### config.mk
export PLATFORM = ihp-sg13g2
export DESIGN_NAME = terrain_dig_writer
export DESIGN_NICKNAME = d
export VERILOG_FILES = /design/src/rtl/terrain_dig_writer.sv
export SDC_FILE = /design/constraint.sdc
export NUM_CORES = 1
export LEC_CHECK = 0
export BUFFER_PORTS_ARGS = -buffer_cell sg13g2_buf_2
export CAP_MARGIN = 20
export CORE_MARGIN = 22
export CORE_UTILIZATION = 53
export DETAILED_ROUTE_END_ITERATION = 12
export PLACE_DENSITY = 0.76
export SYNTH_ARGS = -nofsm -noshare
export SYNTH_HDL_FRONTEND = slang
export SYNTH_SLANG_ARGS = --single-unit
### constraint.sdc
create_clock -name clk -period 1.2 [get_ports clk]
set_input_delay 0.18 -clock clk [delete_from_list [all_inputs] [get_ports clk]]
set_output_delay 0.18 -clock clk [all_outputs]
set_load 0.02 [all_outputs]
### src/rtl/terrain_dig_writer.sv
// Terrain dig writer: converts the player footprint into a row-major stream of
// "dug" cell writes to the 60x40 terrain bitmap. Optional TERRAIN_DIG_STATS_EN adds a saturating write counter.
module terrain_dig_writer #(
    parameter logic [10:0] board_position_X = 11'd32,
    parameter logic [10:0] board_position_Y = 11'd160,
    parameter int          PLAYER_SIZE      = 32
) (
    input  logic        clk,
    input  logic        resetN,
    input  logic        startOfFrame,
    input  logic        dig_enable,
    input  logic [10:0] player_topLeftX,
    input  logic [10:0] player_topLeftY,
    input  logic        wr_ready,
    output logic        wr_valid,
    output logic [5:0]  wr_col,
    output logic [5:0]  wr_row,
    output logic        wr_data,
    output logic        busy,
    output logic [11:0] cells_dug_count
);

    typedef enum logic [1:0] {
        IDLE  = 2'd0,
        LATCH = 2'd1,
        SCAN  = 2'd2,
        DONE  = 2'd3
    } state_t;

    localparam logic signed [12:0] COL_MAX = 13'sd59;
    localparam logic signed [12:0] ROW_MAX = 13'sd39;
    localparam logic signed [12:0] SIZE_M1 = 13'(PLAYER_SIZE - 1);
    localparam logic signed [12:0] BOARD_X = $signed({2'b00, board_position_X});
    localparam logic signed [12:0] BOARD_Y = $signed({2'b00, board_position_Y});

    // Clamp a signed cell index into 0..maxV.
    function automatic logic [5:0] clipCell(input logic signed [12:0] v,
                                            input logic signed [12:0] maxV);
        logic [5:0] res;
        if (v < 13'sd0) begin
            res = 6'd0;
        end else if (v > maxV) begin
            res = maxV[5:0];
        end else begin
            res = v[5:0];
        end
        return res;
    endfunction

    state_t      state_r;
    state_t      nextState_s;
    logic [10:0] posX_r;
    logic [10:0] posY_r;
    logic [5:0]  colLo_r;
    logic [5:0]  colHi_r;
    logic [5:0]  rowHi_r;
    logic [5:0]  col_r;
    logic [5:0]  row_r;
    logic        wrValid_r;
    logic        busy_r;

    logic signed [12:0] colLoRaw_s;
    logic signed [12:0] colHiRaw_s;
    logic signed [12:0] rowLoRaw_s;
    logic signed [12:0] rowHiRaw_s;
    logic               outside_s;
    logic [5:0]         colLoClip_s;
    logic [5:0]         colHiClip_s;
    logic [5:0]         rowLoClip_s;
    logic [5:0]         rowHiClip_s;
    logic               accept_s;
    logic               lastCell_s;
    logic               wrValidNext_s;
    logic               busyNext_s;

    // Footprint cell range of the captured position, clipped to the board.
    always_comb begin
        colLoRaw_s  = ($signed({2'b00, posX_r}) - BOARD_X) >>> 3;
        colHiRaw_s  = ($signed({2'b00, posX_r}) + SIZE_M1 - BOARD_X) >>> 3;
        rowLoRaw_s  = ($signed({2'b00, posY_r}) - BOARD_Y) >>> 3;
        rowHiRaw_s  = ($signed({2'b00, posY_r}) + SIZE_M1 - BOARD_Y) >>> 3;
        outside_s   = (colHiRaw_s < 13'sd0) || (colLoRaw_s > COL_MAX) ||
                      (rowHiRaw_s < 13'sd0) || (rowLoRaw_s > ROW_MAX);
        colLoClip_s = clipCell(colLoRaw_s, COL_MAX);
        colHiClip_s = clipCell(colHiRaw_s, COL_MAX);
        rowLoClip_s = clipCell(rowLoRaw_s, ROW_MAX);
        rowHiClip_s = clipCell(rowHiRaw_s, ROW_MAX);
    end

    assign accept_s   = wrValid_r && wr_ready;
    assign lastCell_s = (col_r == colHi_r) && (row_r == rowHi_r);

    // State register.
    always_ff @(posedge clk) begin
        if (!resetN) begin
            state_r <= IDLE;
        end else begin
            state_r <= nextState_s;
        end
    end

    // Next-state logic; new frames are only honoured from IDLE.
    always_comb begin
        nextState_s = state_r;
        case (state_r)
            IDLE: begin
                if (startOfFrame && dig_enable) begin
                    nextState_s = LATCH;
                end else begin
                    nextState_s = IDLE;
                end
            end
            LATCH: begin
                if (outside_s) begin
                    nextState_s = IDLE;
                end else begin
                    nextState_s = SCAN;
                end
            end
            SCAN: begin
                if (accept_s && lastCell_s) begin
                    nextState_s = DONE;
                end else begin
                    nextState_s = SCAN;
                end
            end
            DONE:    nextState_s = IDLE;
            default: nextState_s = IDLE;
        endcase
    end

    // Output decode from the upcoming state so the outputs leave a register.
    always_comb begin
        wrValidNext_s = 1'b0;
        busyNext_s    = 1'b0;
        case (nextState_s)
            IDLE: begin
                wrValidNext_s = 1'b0;
                busyNext_s    = 1'b0;
            end
            LATCH: begin
                wrValidNext_s = 1'b0;
                busyNext_s    = 1'b1;
            end
            SCAN: begin
                wrValidNext_s = 1'b1;
                busyNext_s    = 1'b1;
            end
            DONE: begin
                wrValidNext_s = 1'b0;
                busyNext_s    = 1'b1;
            end
            default: begin
                wrValidNext_s = 1'b0;
                busyNext_s    = 1'b0;
            end
        endcase
    end

    // Registered outputs, captured position, scan ranges and cell cursor.
    always_ff @(posedge clk) begin
        if (!resetN) begin
            wrValid_r <= 1'b0;
            busy_r    <= 1'b0;
            posX_r    <= 11'd0;
            posY_r    <= 11'd0;
            colLo_r   <= 6'd0;
            colHi_r   <= 6'd0;
            rowHi_r   <= 6'd0;
            col_r     <= 6'd0;
            row_r     <= 6'd0;
        end else begin
            wrValid_r <= wrValidNext_s;
            busy_r    <= busyNext_s;
            if ((state_r == IDLE) && (nextState_s == LATCH)) begin
                posX_r <= player_topLeftX;
                posY_r <= player_topLeftY;
            end
            if ((state_r == LATCH) && !outside_s) begin
                colLo_r <= colLoClip_s;
                colHi_r <= colHiClip_s;
                rowHi_r <= rowHiClip_s;
                col_r   <= colLoClip_s;
                row_r   <= rowLoClip_s;
            end else if ((state_r == SCAN) && accept_s && !lastCell_s) begin
                // Row-major walk: wrap column back to colLo at the row end.
                if (col_r == colHi_r) begin
                    col_r <= colLo_r;
                    row_r <= row_r + 6'd1;
                end else begin
                    col_r <= col_r + 6'd1;
                end
            end
        end
    end

`ifdef TERRAIN_DIG_STATS_EN
    logic [11:0] count_r;

    // Saturating count of accepted writes.
    always_ff @(posedge clk) begin
        if (!resetN) begin
            count_r <= 12'd0;
        end else if (accept_s && (count_r != 12'd4095)) begin
            count_r <= count_r + 12'd1;
        end else begin
            count_r <= count_r;
        end
    end

    assign cells_dug_count = count_r;
`else
    assign cells_dug_count = 12'd0;
`endif

    assign wr_valid = wrValid_r;
    assign wr_col   = col_r;
    assign wr_row   = row_r;
    assign wr_data  = 1'b0;
    assign busy     = busy_r;

endmodule

## Word-level counts from Yosys, hierarchy flattened

Cells that the tools add are included.
W data, S select, Z words.

| cells by class | value |
|---|---|
| eq/ne operators | 8 |
| reductions and logical operators | 20 |
| add/sub/neg operators | 8 |
| muxes and demuxes | 20 |
| $lt $le $gt $ge | 8 |

Operators with widths:

| operator | number |
|---|---|
| $mux W6 | 14 |
| $add A11 B5 Y12 const B | 2 |
| $gt A10 B7 Y1 const B | 2 |
| $lt A10 B1 Y1 const B | 2 |
| $gt A9 B7 Y1 const B | 2 |
| $lt A9 B1 Y1 const B | 2 |
| $sub A12 B6 Y13 const B | 1 |
| $sub A12 B8 Y13 const B | 1 |
| $add A6 B1 Y6 const B | 2 |
| $eq A6 B6 Y1 | 2 |
| $sub A11 B6 Y12 const B | 1 |
| $sub A11 B8 Y12 const B | 1 |
| $eq A2 B2 Y1 const B | 4 |
| $logic_and A1 B1 Y1 | 8 |
| $pmux W2 S4 | 1 |
| $reduce_or A3 Y1 | 2 |
| $eq A2 B1 Y1 const B | 2 |
| $logic_not A2 Y1 | 2 |
| $pmux W1 S2 | 2 |
| $reduce_bool A2 Y1 | 2 |
| $logic_or A1 B1 Y1 | 3 |
| $logic_not A1 Y1 | 2 |
| $mux W1 | 2 |
| $mux W2 | 1 |
| $reduce_and A2 Y1 | 1 |

| storage, ports and cells | value |
|---|---|
| bits in registers | 56 |
| word-level logic and storage cells | 74 |
| bits of input ports | 27 |
| output and inout bits | 27 |

## Logic depth before layout (Yosys ltp)

Gate-level depths: netlist (run 1).

| depth | value |
|---|---|
| depth in word-level cells | 11 |
| depth in mapped cells | 8 |
| mapped depth without buffers | 6 |

## Worst setup path before layout (run 1)

Ideal clock, no wire load.

| timing path | value |
|---|---|
| path type | register to register |
| start point | register col_r[1], in the netlist wr_col[1] |
| end point | register row_r[2], in the netlist wr_row[2] |
| buffers on the path | 0 |
| stages on the path, launching flop included | 7 |
| data required time | 1.080 ns |
| clock period less this slack | 1.254 ns |
| arrival time | 1.134 ns |
| path slack | -0.054 ns |
| setup time | 0.120 ns |
| path through | dfrbpq_1 -> xor2_1 -> nor4_2 -> and3_1 -> nand2_1 -> a221oi_1 -> and4_1 |

| on the way | value |
|---|---|
| longest elaborated chain between the ends | 6 |
| elaborated cells on any way between the ends | 7 |
| those cells by class | eq/ne (1); reduce/logical (6) |

Ends and longest elaborated chain:

| item | RTL line | text |
|---|---|---|
| start: declaration | 57 | `logic [5:0] col_r;` |
| start signal: assignment | 183 | `col_r <= colLoClip_s;` |
| start signal: assignment | 188 | `col_r <= colLo_r;` |
| start signal: assignment | 191 | `col_r <= col_r + 6'd1;` |
| $eq A6 B6 Y1 * | 91, 187 |  |
| $logic_and A1 B1 Y1 | 91 | `assign lastCell_s = (col_r == colHi_r) && (row_r == rowHi_r);` |
| $logic_not A1 Y1 | 185 | `end else if ((state_r == SCAN) && accept_s && !lastCell_s) begin` |
| $logic_and A1 B1 Y1 | 185 |  |
| $reduce_bool A2 Y1 (no line) | - |  |
| $reduce_and A2 Y1 (no line) * | - |  |
| end signal: assignment | 184 | `row_r <= rowLoClip_s;` |
| end signal: assignment | 189 | `row_r <= row_r + 6'd1;` |
| end: declaration | 58 | `logic [5:0] row_r;` |

Mark *: on every way between the ends. The rest lies on a longest branch, timed or not.
A chain may end at the register's enable or synchronous reset.

## Final worst setup path (run 1)

| timing path | value |
|---|---|
| start point | register state_r[0] |
| end point | register colHi_r[0] |

| on the way | value |
|---|---|
| longest elaborated chain between the ends | 2 |

Ends and longest elaborated chain:

| item | RTL line | text |
|---|---|---|
| start: declaration | 50 | `state_t state_r;` |
| start signal: assignment | 98 | `state_r <= nextState_s;` |
| $eq A2 B1 Y1 | 179 | `if ((state_r == LATCH) && !outside_s) begin` |
| $logic_and A1 B1 Y1 | 179 |  |
| end signal: assignment | 181 | `colHi_r <= colHiClip_s;` |
| end: declaration | 55 | `logic [5:0] colHi_r;` |

Every way passes these cells.

==> results of run 1 <==
==> routing by layer <==
layer   routed length, µm  global-route usage (%)
Metal5                  0                       0
Metal2               6860                    18.4
Metal4                347                       0
Metal3               5860                    12.4
==> cells by family after synthesis <==
| family | Yosys count |
|---|---|
| buffers and inverters | 56 |
| and+or+nand+nor | 165 |
| xor gates and xnor gates | 22 |
| AOI/OAI and AO/OA | 71 |
| DFF | 56 |
| muxes | 22 |
| other | 2 |
==> worst paths after layout <==
path,start,endpoint,slack (ps),cells after the start
hold reg to reg,colLo_r[3],colLo_r[3],300,2
setup / recovery,state_r[0],colHi_r[0],-120,8
setup reg to reg,state_r[0],colHi_r[0],-120,8
hold / removal,resetN,wr_col[2],160,2
==> flip-flops by register name, indices dropped and copies added, names as in the netlist <==
name      flops
posX_r       11
posY_r       11
colHi_r       6
colLo_r       6
rowHi_r       6
wr_col        6
wr_row        6
state_r       2
busy          1
wr_valid      1
==> final cells by class <==
cell class | instances | area [µm²] | share of cell area (%)
multi-input combinational | 280 | 3130 | 39.0
clock buffer | 15 | 174 | 2.17
inverter | 17 | 92.5 | 1.15
timing repair buffer | 156 | 1340 | 16.8
sequential | 56 | 2780 | 34.7
tie | 69 | 501 | 6.25
==> synthesized netlist by cell type, drive strengths merged <==
master	instances
inv	17
and2	34
nand2	25
mux2	22
buf	39
a221oi	8
xor2	15
or4	2
nor2b	4
a22oi	5
xnor2	7
nand3b	4
o21ai	25
nor3	11
a21o	5
a21oi	28
nand2b	7
nand3	19
dfrbpq	56
or2	4
nor2	25
and3	6
nand4	8
tielo	1
nor4	9
tiehi	1
or3	2
and4	5
==> power breakdown <==
part | switching (mW) | internal (mW)
clock network | 0.416 | 0.333
registers | 0.0288 | 2.60
logic | 0.370 | 0.292
==> repair_timing <==
item,4_1_cts,5_1_grt
setup buffers,7,17
resized for setup,9,34
setup endpoints to repair,20,32
pin swaps,6,18
==> stage by stage <==
| stage | util (%) | setup TNS (ps) | instances |
|---|---|---|---|
| 6_report | 69.5 | -1750 | 593 |
| 4_1_cts | 67.7 | -128 | 582 |
| 3_3_place_gp | 65.4 | -3.83 | 560 |
| 3_5_place_dp | 65.4 | -114 | 560 |
| 5_1_grt | 69.5 | -3740 | 593 |
| 2_1_floorplan | - | -2.36 | 461 |
==> flow_summary_export.csv, run 1 <==
group,metric,value,unit
layout,final_common_cell,"buf_1",
logic_synthesis,syn_area_per_cell,16.1,µm²
sta,fmax,759,MHz
cts,clock-sinks,56,
logic_synthesis,synth_compound_area_share,11.3,%
logic_synthesis,syn_area,0.00634,mm²
layout,fin_area,0.00801,mm²
placement,numPortBuffers,40,
global_routing,antenna_found_initial,0,
layout,drive_gt1_share,20.7,%
sta,layout_min_cycle_time,1320,ps
route,detail_route.wirelength,13100,µm
sta,skew,8.60,ps
route,wl_per_cell,22.0,µm
worst_setup_path,crit_fanout,7,
run,timing.max_cap.violations,0,
die,nWellTaps,0,
worst_setup_path,critPathBufInv,3,
logic_synthesis,synth_cells,394,
sta,rsz0062_at_grt,"true",
route,ant_nets,0,
logic_synthesis,yosys.area.top_type,"dfrbpq_1",
cts,numCtsBuffers,9,
worst_setup_path,endpoint_kind,"flop",
sta,drv_fanout,0,
sta,setup_viol,27,
placement,postPlaceCellArea,0.00754,mm²
worst_setup_path,critical_path_arrival,1430,ps
logic_synthesis,synth_top_cells_by_area,"dfrbpq_1 (43%), mux2_1 (6.0%), and2_1 (4.9%), a21oi_1 (4.0%), o21ai_1 (3.6%)",
power,ir_drop,0.0111,V
layout,final_cell_mix,"buf_1 (98), tiehi (56), buf_2 (55)",
placement,gp_congestion,0.527,
route,first_pass_iters,5,
logic_synthesis,synth-seq-cells,56,
power,power_leakage,264,nW
sta,tightest_slew,197,ps
logic_synthesis,synth_comb_area_leader,"simple AND/OR/NAND/NOR gates",
cts,clk_pin_slew,50,ps
cts,clk_latency,240,ps
run_status,status,"complete, but fails checks",
layout,num-nets-final,616,
power,power,4.04,mW
global_routing,grt_max_degree,9,
worst_setup_path,start_kind,"flop",
worst_setup_path,crit_slowest_cell,"dfrbpq_2",
worst_setup_path,path_cells,"nor2b_1 > nand4_1 > a221oi_1 > buf_4 > buf_1 > buf_8 > nor2_1 > nor3_1",
die,die_w,153,µm
cts,clock-root-buffer,"buf_4",
run_status,failed_checks,"negative setup slack",
sta,drv_slew,0,
global_routing,track_usage,7.53,%
placement,dpl.hpwl,10400,µm
global_routing,overflow,0,
route,vias,3187,
logic_synthesis,synth-simple-area-share,25.3,%
cts,cts_hold_buf,0,
global_routing,grt_pass1_vias,3370,
layout,diodes,0,
cts,cts_buffer_depth,2,
die,num_rows,28,
logic_synthesis,ys_warn_count,1,
layout,area_growth,26.4,%
sta,hold_violations,0,
die,dieHeight,153,µm
worst_setup_path,crit_family,"simple AND/OR/NAND/NOR gates",
route,via_per_inst,5.37,
worst_setup_path,worstSetupPathType,"flop to flop",
worst_setup_path,worst_path_largest_cell_delay,210,ps
global_routing,grt_first_pass_wirelength,20500,µm
die,dieArea,0.0235,mm²
sta,layout_setup_ws,-117,ps
layout,fill_cells,568,
power,powerDensity,504,mW/mm²
min_path,hold_class,"input port to flop",
logic_synthesis,synth_xor_area_share,5.04,%
sta,timing.final.crit_share,110,%
route,drt-initial-drc-count,136,
cts,htreeDepth,3,
logic_synthesis,ys_types,37,
die,start_util,55.0,%
die,core_area,0.0115,mm²
worst_setup_path,required,1310,ps
logic_synthesis,ys_seq_area_share,43.3,%
logic_synthesis,yosysTopAreaCellShare,43.3,%
sta,hold_ws,155,ps
logic_synthesis,synthMuxAreaShare,6.33,%
cts,tritoncts,"built",
route,route.detailed.drc,0,
die,io-pin-count,54,
placement,dp_slack,-24.8,ps
sta,slew_headroom,92.1,%
No activity file was read; power rests on OpenSTA's default activity.
==> run 2: changes to the inputs <==
--- a/config.mk
+++ b/config.mk
@@ -10,6 +10,7 @@
 export CORE_MARGIN = 22
 export CORE_UTILIZATION = 53
 export DETAILED_ROUTE_END_ITERATION = 12
+export MAX_ROUTING_LAYER = Metal4
 export PLACE_DENSITY = 0.76
 export SYNTH_ARGS = -nofsm -noshare
 export SYNTH_HDL_FRONTEND = slang
==> run 2 against run 1 <==
Net effect:
- the run still ends with negative setup slack unresolved
- maximum frequency increased by 1.2%
- clock-buffer cell count unchanged
- cell count increased by 0.17%
- combinational power increased by 0.8%
- via count about the same
- core utilization increased by 0.27 points
- non-clock buffer count increased by 1
- critical endpoint is now colHi_r[1]
- largest power group unchanged
==> flow_summary_export.csv, run 2 (synthesized netlist as in run 1, its figures left out) <==
group,metric,value,unit
min_path,hold_class,"input port to flop",
die,start_util,55.0,%
power,power_leakage,263,nW
cts,cts_hold_buf,0,
placement,dpl.hpwl,10400,µm
sta,drv_slew,0,
worst_setup_path,path_cells,"nor2b_1 > nand4_1 > a221oi_1 > buf_4 > buf_2 > buf_8 > o21ai_1 > a21oi_1",
die,die_w,153,µm
global_routing,grt_first_pass_wirelength,20600,µm
layout,diodes,0,
worst_setup_path,critical_path_arrival,1420,ps
die,num_rows,28,
cts,clock-root-buffer,"buf_4",
global_routing,track_usage,10.5,%
die,dieHeight,153,µm
sta,layout_min_cycle_time,1300,ps
power,ir_drop,0.0108,V
cts,numCtsBuffers,9,
worst_setup_path,start_kind,"flop",
run,timing.max_cap.violations,0,
power,power,4.04,mW
worst_setup_path,cp.depth,8,
layout,num-nets-final,617,
route,first_pass_iters,4,
worst_setup_path,required,1320,ps
route,ant_nets,0,
placement,gp_congestion,0.653,
worst_setup_path,crit_fanout,7,
run_status,failed_checks,"negative setup slack",
cts,clk_latency,240,ps
min_path,whs_path_depth,2,
sta,layout_setup_ws,-102,ps
run_status,status,"complete, but fails checks",
worst_setup_path,endpoint_kind,"flop",
route,wl_per_cell,22.0,µm
route,vias,3186,
sta,setup_viol,27,
layout,fill_cells,564,
worst_setup_path,worst_path_largest_cell_delay,210,ps
cts,htreeDepth,3,
route,via_per_inst,5.36,
die,core_area,0.0115,mm²
global_routing,grt_pass1_vias,3389,
die,io-pin-count,54,
sta,drv_fanout,0,
sta,hold_violations,0,
layout,largestRegisters,"posX_r: 11 flops, posY_r: 11 flops",
cts,cts_buffer_depth,2,
layout,layoutNonFillerInstCount,594,
sta,rsz0062_at_grt,"true",
layout,final_common_cell,"buf_1",
cts,tritoncts,"built",
global_routing,grt_max_degree,9,
route,route.detailed.drc,0,
cts,clock-sinks,56,
layout,fin_util,69.8,%
sta,fmax,768,MHz
placement,numPortBuffers,40,
die,dieArea,0.0235,mm²
worst_setup_path,crit_slowest_cell,"dfrbpq_2",
die,nWellTaps,0,
cts,clk_pin_slew,50,ps
worst_setup_path,worstSetupPathType,"flop to flop",
global_routing,overflow,0,
worst_setup_path,crit_family,"buffers and inverters",
layout,drive_gt1_share,20.7,%
layout,area_growth,26.9,%
route,detail_route.wirelength,13100,µm
sta,slew_headroom,92.2,%
worst_setup_path,rr_worst_depth,8,
sta,skew,7.40,ps
worst_setup_path,critPathBufInv,3,
power,powerDensity,502,mW/mm²
sta,tightest_slew,195,ps
placement,numPlacedInstances,560,
route,drt-initial-drc-count,125,
global_routing,antenna_found_initial,0,
sta,timing.final.crit_share,108,%
layout,final_cell_mix,"buf_1 (100), tiehi (56), buf_2 (53)",
## run 2: changes by cell type in the layout (fill, tap and decap cells not counted), sizes merged
cell | before | now
buf | 171 | 172
## run 2: report_power, final
group	switching (mW)	internal [mW]	total, mW
Sequential	0.0286	2.60	2.63
Clock	0.408	0.333	0.741
Combinational	0.373	0.294	0.667
## run 2: worst reg2reg max path: stages, from the launching register on
cell and delay [ps]:
dfrbpq_2 210, nor2b_1 110, nand4_1 200, a221oi_1 180, buf_4 180, buf_2 90, buf_8 70, o21ai_1 60
a21oi_1 80
## run 2: stage by stage
| stage | setup slack [ps] | area, µm² | setup TNS, ps | hold slack (ps) |
|---|---|---|---|---|
| 6_report | -102 | 8050 | -1640 | 156 |
| 5_1_grt | -164 | 8050 | -3570 | 136 |
| 4_1_cts | -35.1 | 7800 | -128 | 152 |
| 3_5_place_dp | -24.8 | 7540 | -114 | 287 |
| 3_3_place_gp | -2.59 | 7540 | -3.83 | 284 |
| 2_1_floorplan | -2.36 | 6840 | -2.36 | 266 |
## run 2: final timing paths
kind	from	slack [ps]	to
setup / recovery	state_r[0]	-100	colHi_r[1]
hold / removal	resetN	160	wr_col[2]
setup reg to reg	state_r[0]	-100	colHi_r[1]
hold reg to reg	colLo_r[3]	300	colLo_r[3]
## run 2: what timing repair did
action	in CTS	in global routing
pin swaps	6	19
endpoints found under the setup margin	20	32
cloned	0	0
resized for setup	9	36
hold endpoints to repair	0	0
setup buffers	7	22
## run 2: layout make-up
type | count | area (µm²) | area share, %
multi-input cells | 280 | 3140 | 39.0
flip-flops and latches | 56 | 2780 | 34.5
repair buffers | 157 | 1360 | 16.9
tie cells | 69 | 501 | 6.22
clock buffers | 15 | 174 | 2.17
inverters | 17 | 92.5 | 1.15
## run 2: layer usage
layer | vias up | routed length, µm | GRT usage [%]
Metal1 | 1728 | - | -
Metal2 | 1389 | 6890 | 18.5
Metal3 | 69 | 5830 | 12.3
Metal4 | 0 | 364 | 0
Metal5 | - | 0 | -
==> run 3: changes to the inputs <==
--- a/config.mk
+++ b/config.mk
@@ -7,8 +7,10 @@
 export LEC_CHECK = 0
 export BUFFER_PORTS_ARGS = -buffer_cell sg13g2_buf_2
 export CAP_MARGIN = 20
+export CELL_PAD_IN_SITES_DETAIL_PLACEMENT = 2
+export CELL_PAD_IN_SITES_GLOBAL_PLACEMENT = 2
 export CORE_MARGIN = 22
-export CORE_UTILIZATION = 53
+export CORE_UTILIZATION = 35
 export DETAILED_ROUTE_END_ITERATION = 12
 export MAX_ROUTING_LAYER = Metal4
 export PLACE_DENSITY = 0.76
==> run 3 against run 2 <==
Net effect:
- the run still ends with negative setup slack unresolved
- largest cell class unchanged
- setup slack worse by 0.73 ps
- sequential power hardly changed
- cell count is 3.5% higher
- sequential share of layout area is 0.78 points lower
- core utilization is 23 points lower
- critical path type unchanged
- first-iteration DRC count is 16% higher
- register-to-register slack hardly changed
- final area is 2.4% higher
- hold slack worse by 36 ps
- largest power group unchanged
- critical endpoint is now wr_col[1]
==> flow_summary_export.csv, run 3 (synthesized netlist as in run 1, its figures left out) <==
group,metric,value,unit
placement,gp_congestion,0.622,
route,dr_wl_metal4,282,µm
power,power_leakage,621,nW
route,wl_metal3,7480,µm
sta,fmax,768,MHz
sta,timing.final.crit_share,109,%
worst_setup_path,crit_slowest_cell,"nor4_2",
worst_setup_path,start_kind,"flop",
placement,dpl.hpwl,13200,µm
global_routing,grt_pass1_vias,3750,
cts,clock-root-buffer,"buf_4",
route,drt-initial-drc-count,145,
layout,final_cell_mix,"buf_1 (116), tiehi (56), buf_2 (56)",
sta,rsz0062_at_grt,"true",
sta,tightest_slew,205,ps
run_status,failed_checks,"negative setup slack",
sta,setup_viol,27,
power,ir_drop,0.00544,V
worst_setup_path,endpoint_kind,"flop",
die,io-pin-count,54,
worst_setup_path,r2r-end,"wr_col[1]",
die,nWellTaps,0,
route,route.detailed.drc,0,
min_path,hold_class,"input port to flop",
global_routing,track_usage,10.0,%
sta,layout_min_cycle_time,1300,ps
die,dieHeight,179,µm
die,dieArea,0.0319,mm²
cts,htreeDepth,3,
cts,cts_buffer_depth,2,
cts,numCtsBuffers,9,
worst_setup_path,path_cells,"nor4_2 > buf_2 > a221oi_1 > buf_4 > buf_1 > buf_8 > o21ai_1 > and4_1",
global_routing,antenna_found_initial,0,
cts,clk_latency,240,ps
layout,area_growth,29.9,%
layout,final_common_cell,"buf_1",
worst_setup_path,worst_path_largest_cell_delay,220,ps
cts,tritoncts,"built",
power,powerDensity,506,mW/mm²
route,wl_metal2,9290,µm
layout,largestRegisters,"posX_r: 11 flops, posY_r: 11 flops",
layout,diodes,0,
worst_setup_path,critical_path_arrival,1430,ps
route,ant_nets,0,
run_status,status,"complete, but fails checks",
min_path,whs_path_depth,2,
sta,hold_ws,120,ps
cts,cts_hold_buf,0,
cts,clock-sinks,56,
layout,drive_gt1_share,21.0,%
sta,slew_headroom,91.8,%
placement,numPortBuffers,40,
die,core_area,0.0178,mm²
placement,numPlacedInstances,574,
min_path,min_from,"resetN",
route,vias,3331,
worst_setup_path,rrSetupSlack,-100,ps
sta,hold_violations,0,
power,power,4.16,mW
global_routing,grt_first_pass_wirelength,25900,µm
sta,drv_fanout,0,
worst_setup_path,crit_fanout,4,
die,num_rows,35,
sta,tns,-1310,ps
worst_setup_path,reg2reg_from,"posX_r[6]",
die,die_w,179,µm
die,start_util,35.7,%
sta,layout_setup_ws,-103,ps
global_routing,grt_max_degree,9,
worst_setup_path,critPathBufInv,4,
worst_setup_path,required,1320,ps
route,wl_per_cell,27.7,µm
worst_setup_path,worstSetupPathType,"flop to flop",
worst_setup_path,rr_worst_depth,8,
sta,drv_slew,0,
route,detail_route.wirelength,17100,µm
run,timing.max_cap.violations,0,
sta,skew,10.6,ps
min_path,holdPathEnd,"posY_r[2]",
cts,clk_pin_slew,60,ps
global_routing,overflow,0,
route,first_pass_iters,4,
layout,layoutNonFillerInstCount,615,
worst_setup_path,crit_family,"buffers and inverters",
layout,num-nets-final,637,
route,via_per_inst,5.42,
==> run 3: worst register-to-register path, delay by kind of cell (launching register included) <==
kind | cells | stage delay (ps)
AO/OA/AOI/OAI | 2 | 160
flip-flops | 1 | 200
buffers and inverters | 4 | 430
AND/OR/NAND/NOR | 2 | 400
==> run 3: through the flow <==
stage	utilization [%]	worst slack [ps]	cell area, µm²
floorplan	-	-2.36	6840
global placement	43.2	-70.7	7680
detailed placement	43.2	-122	7680
CTS	45.6	-77.5	8100
global route	46.3	-180	8240
finish	46.3	-103	8240
==> run 3: worst max path at each step <==
stage	start	to	slack, ps	cells after the start
CTS	state_r[0]	wr_col[5]	-80	7
floorplan	wr_col[4]	wr_row[2]	-2	6
finish	posX_r[6]	wr_col[1]	-100	8
global route	state_r[0]	wr_col[3]	-180	8
global placement	posX_r[9]	wr_col[5]	-70	7
detailed placement	wr_col[2]	wr_col[4]	-120	7
==> run 3: what timing repair did <==
action                                  4_1_cts  5_1_grt
endpoints found under the setup margin       32       34
gates cloned                                  0        0
resized for setup                            26       20
setup buffers                                20        7
pin swaps                                    30       31
hold endpoints to repair                      0        0
==> run 3: final cells by class <==
class	instances	area, µm²
Sequential cell	56	2780
Inverter	17	92.5
Tie cell	69	501
Timing Repair Buffer	177	1550
Clock buffer	16	181
Fill cell	1208	9550
Multi-Input combinational cell	280	3140
==> run 3: power by group <==
group	internal [mW]	switching, mW
logic	0.325	0.426
registers	2.60	0.0285
clock network	0.343	0.444
total	3.27	0.898
==> run 3: routing by layer <==
layer / global-route usage [%] / part of all wire, % / up-vias
Metal1: - / - / 1764
Metal2: 17.9 / 54 / 1527
Metal3: 11.7 / 44 / 40
Metal4: 0.0435 / 1.7 / 0
Metal5: - / 0 / -
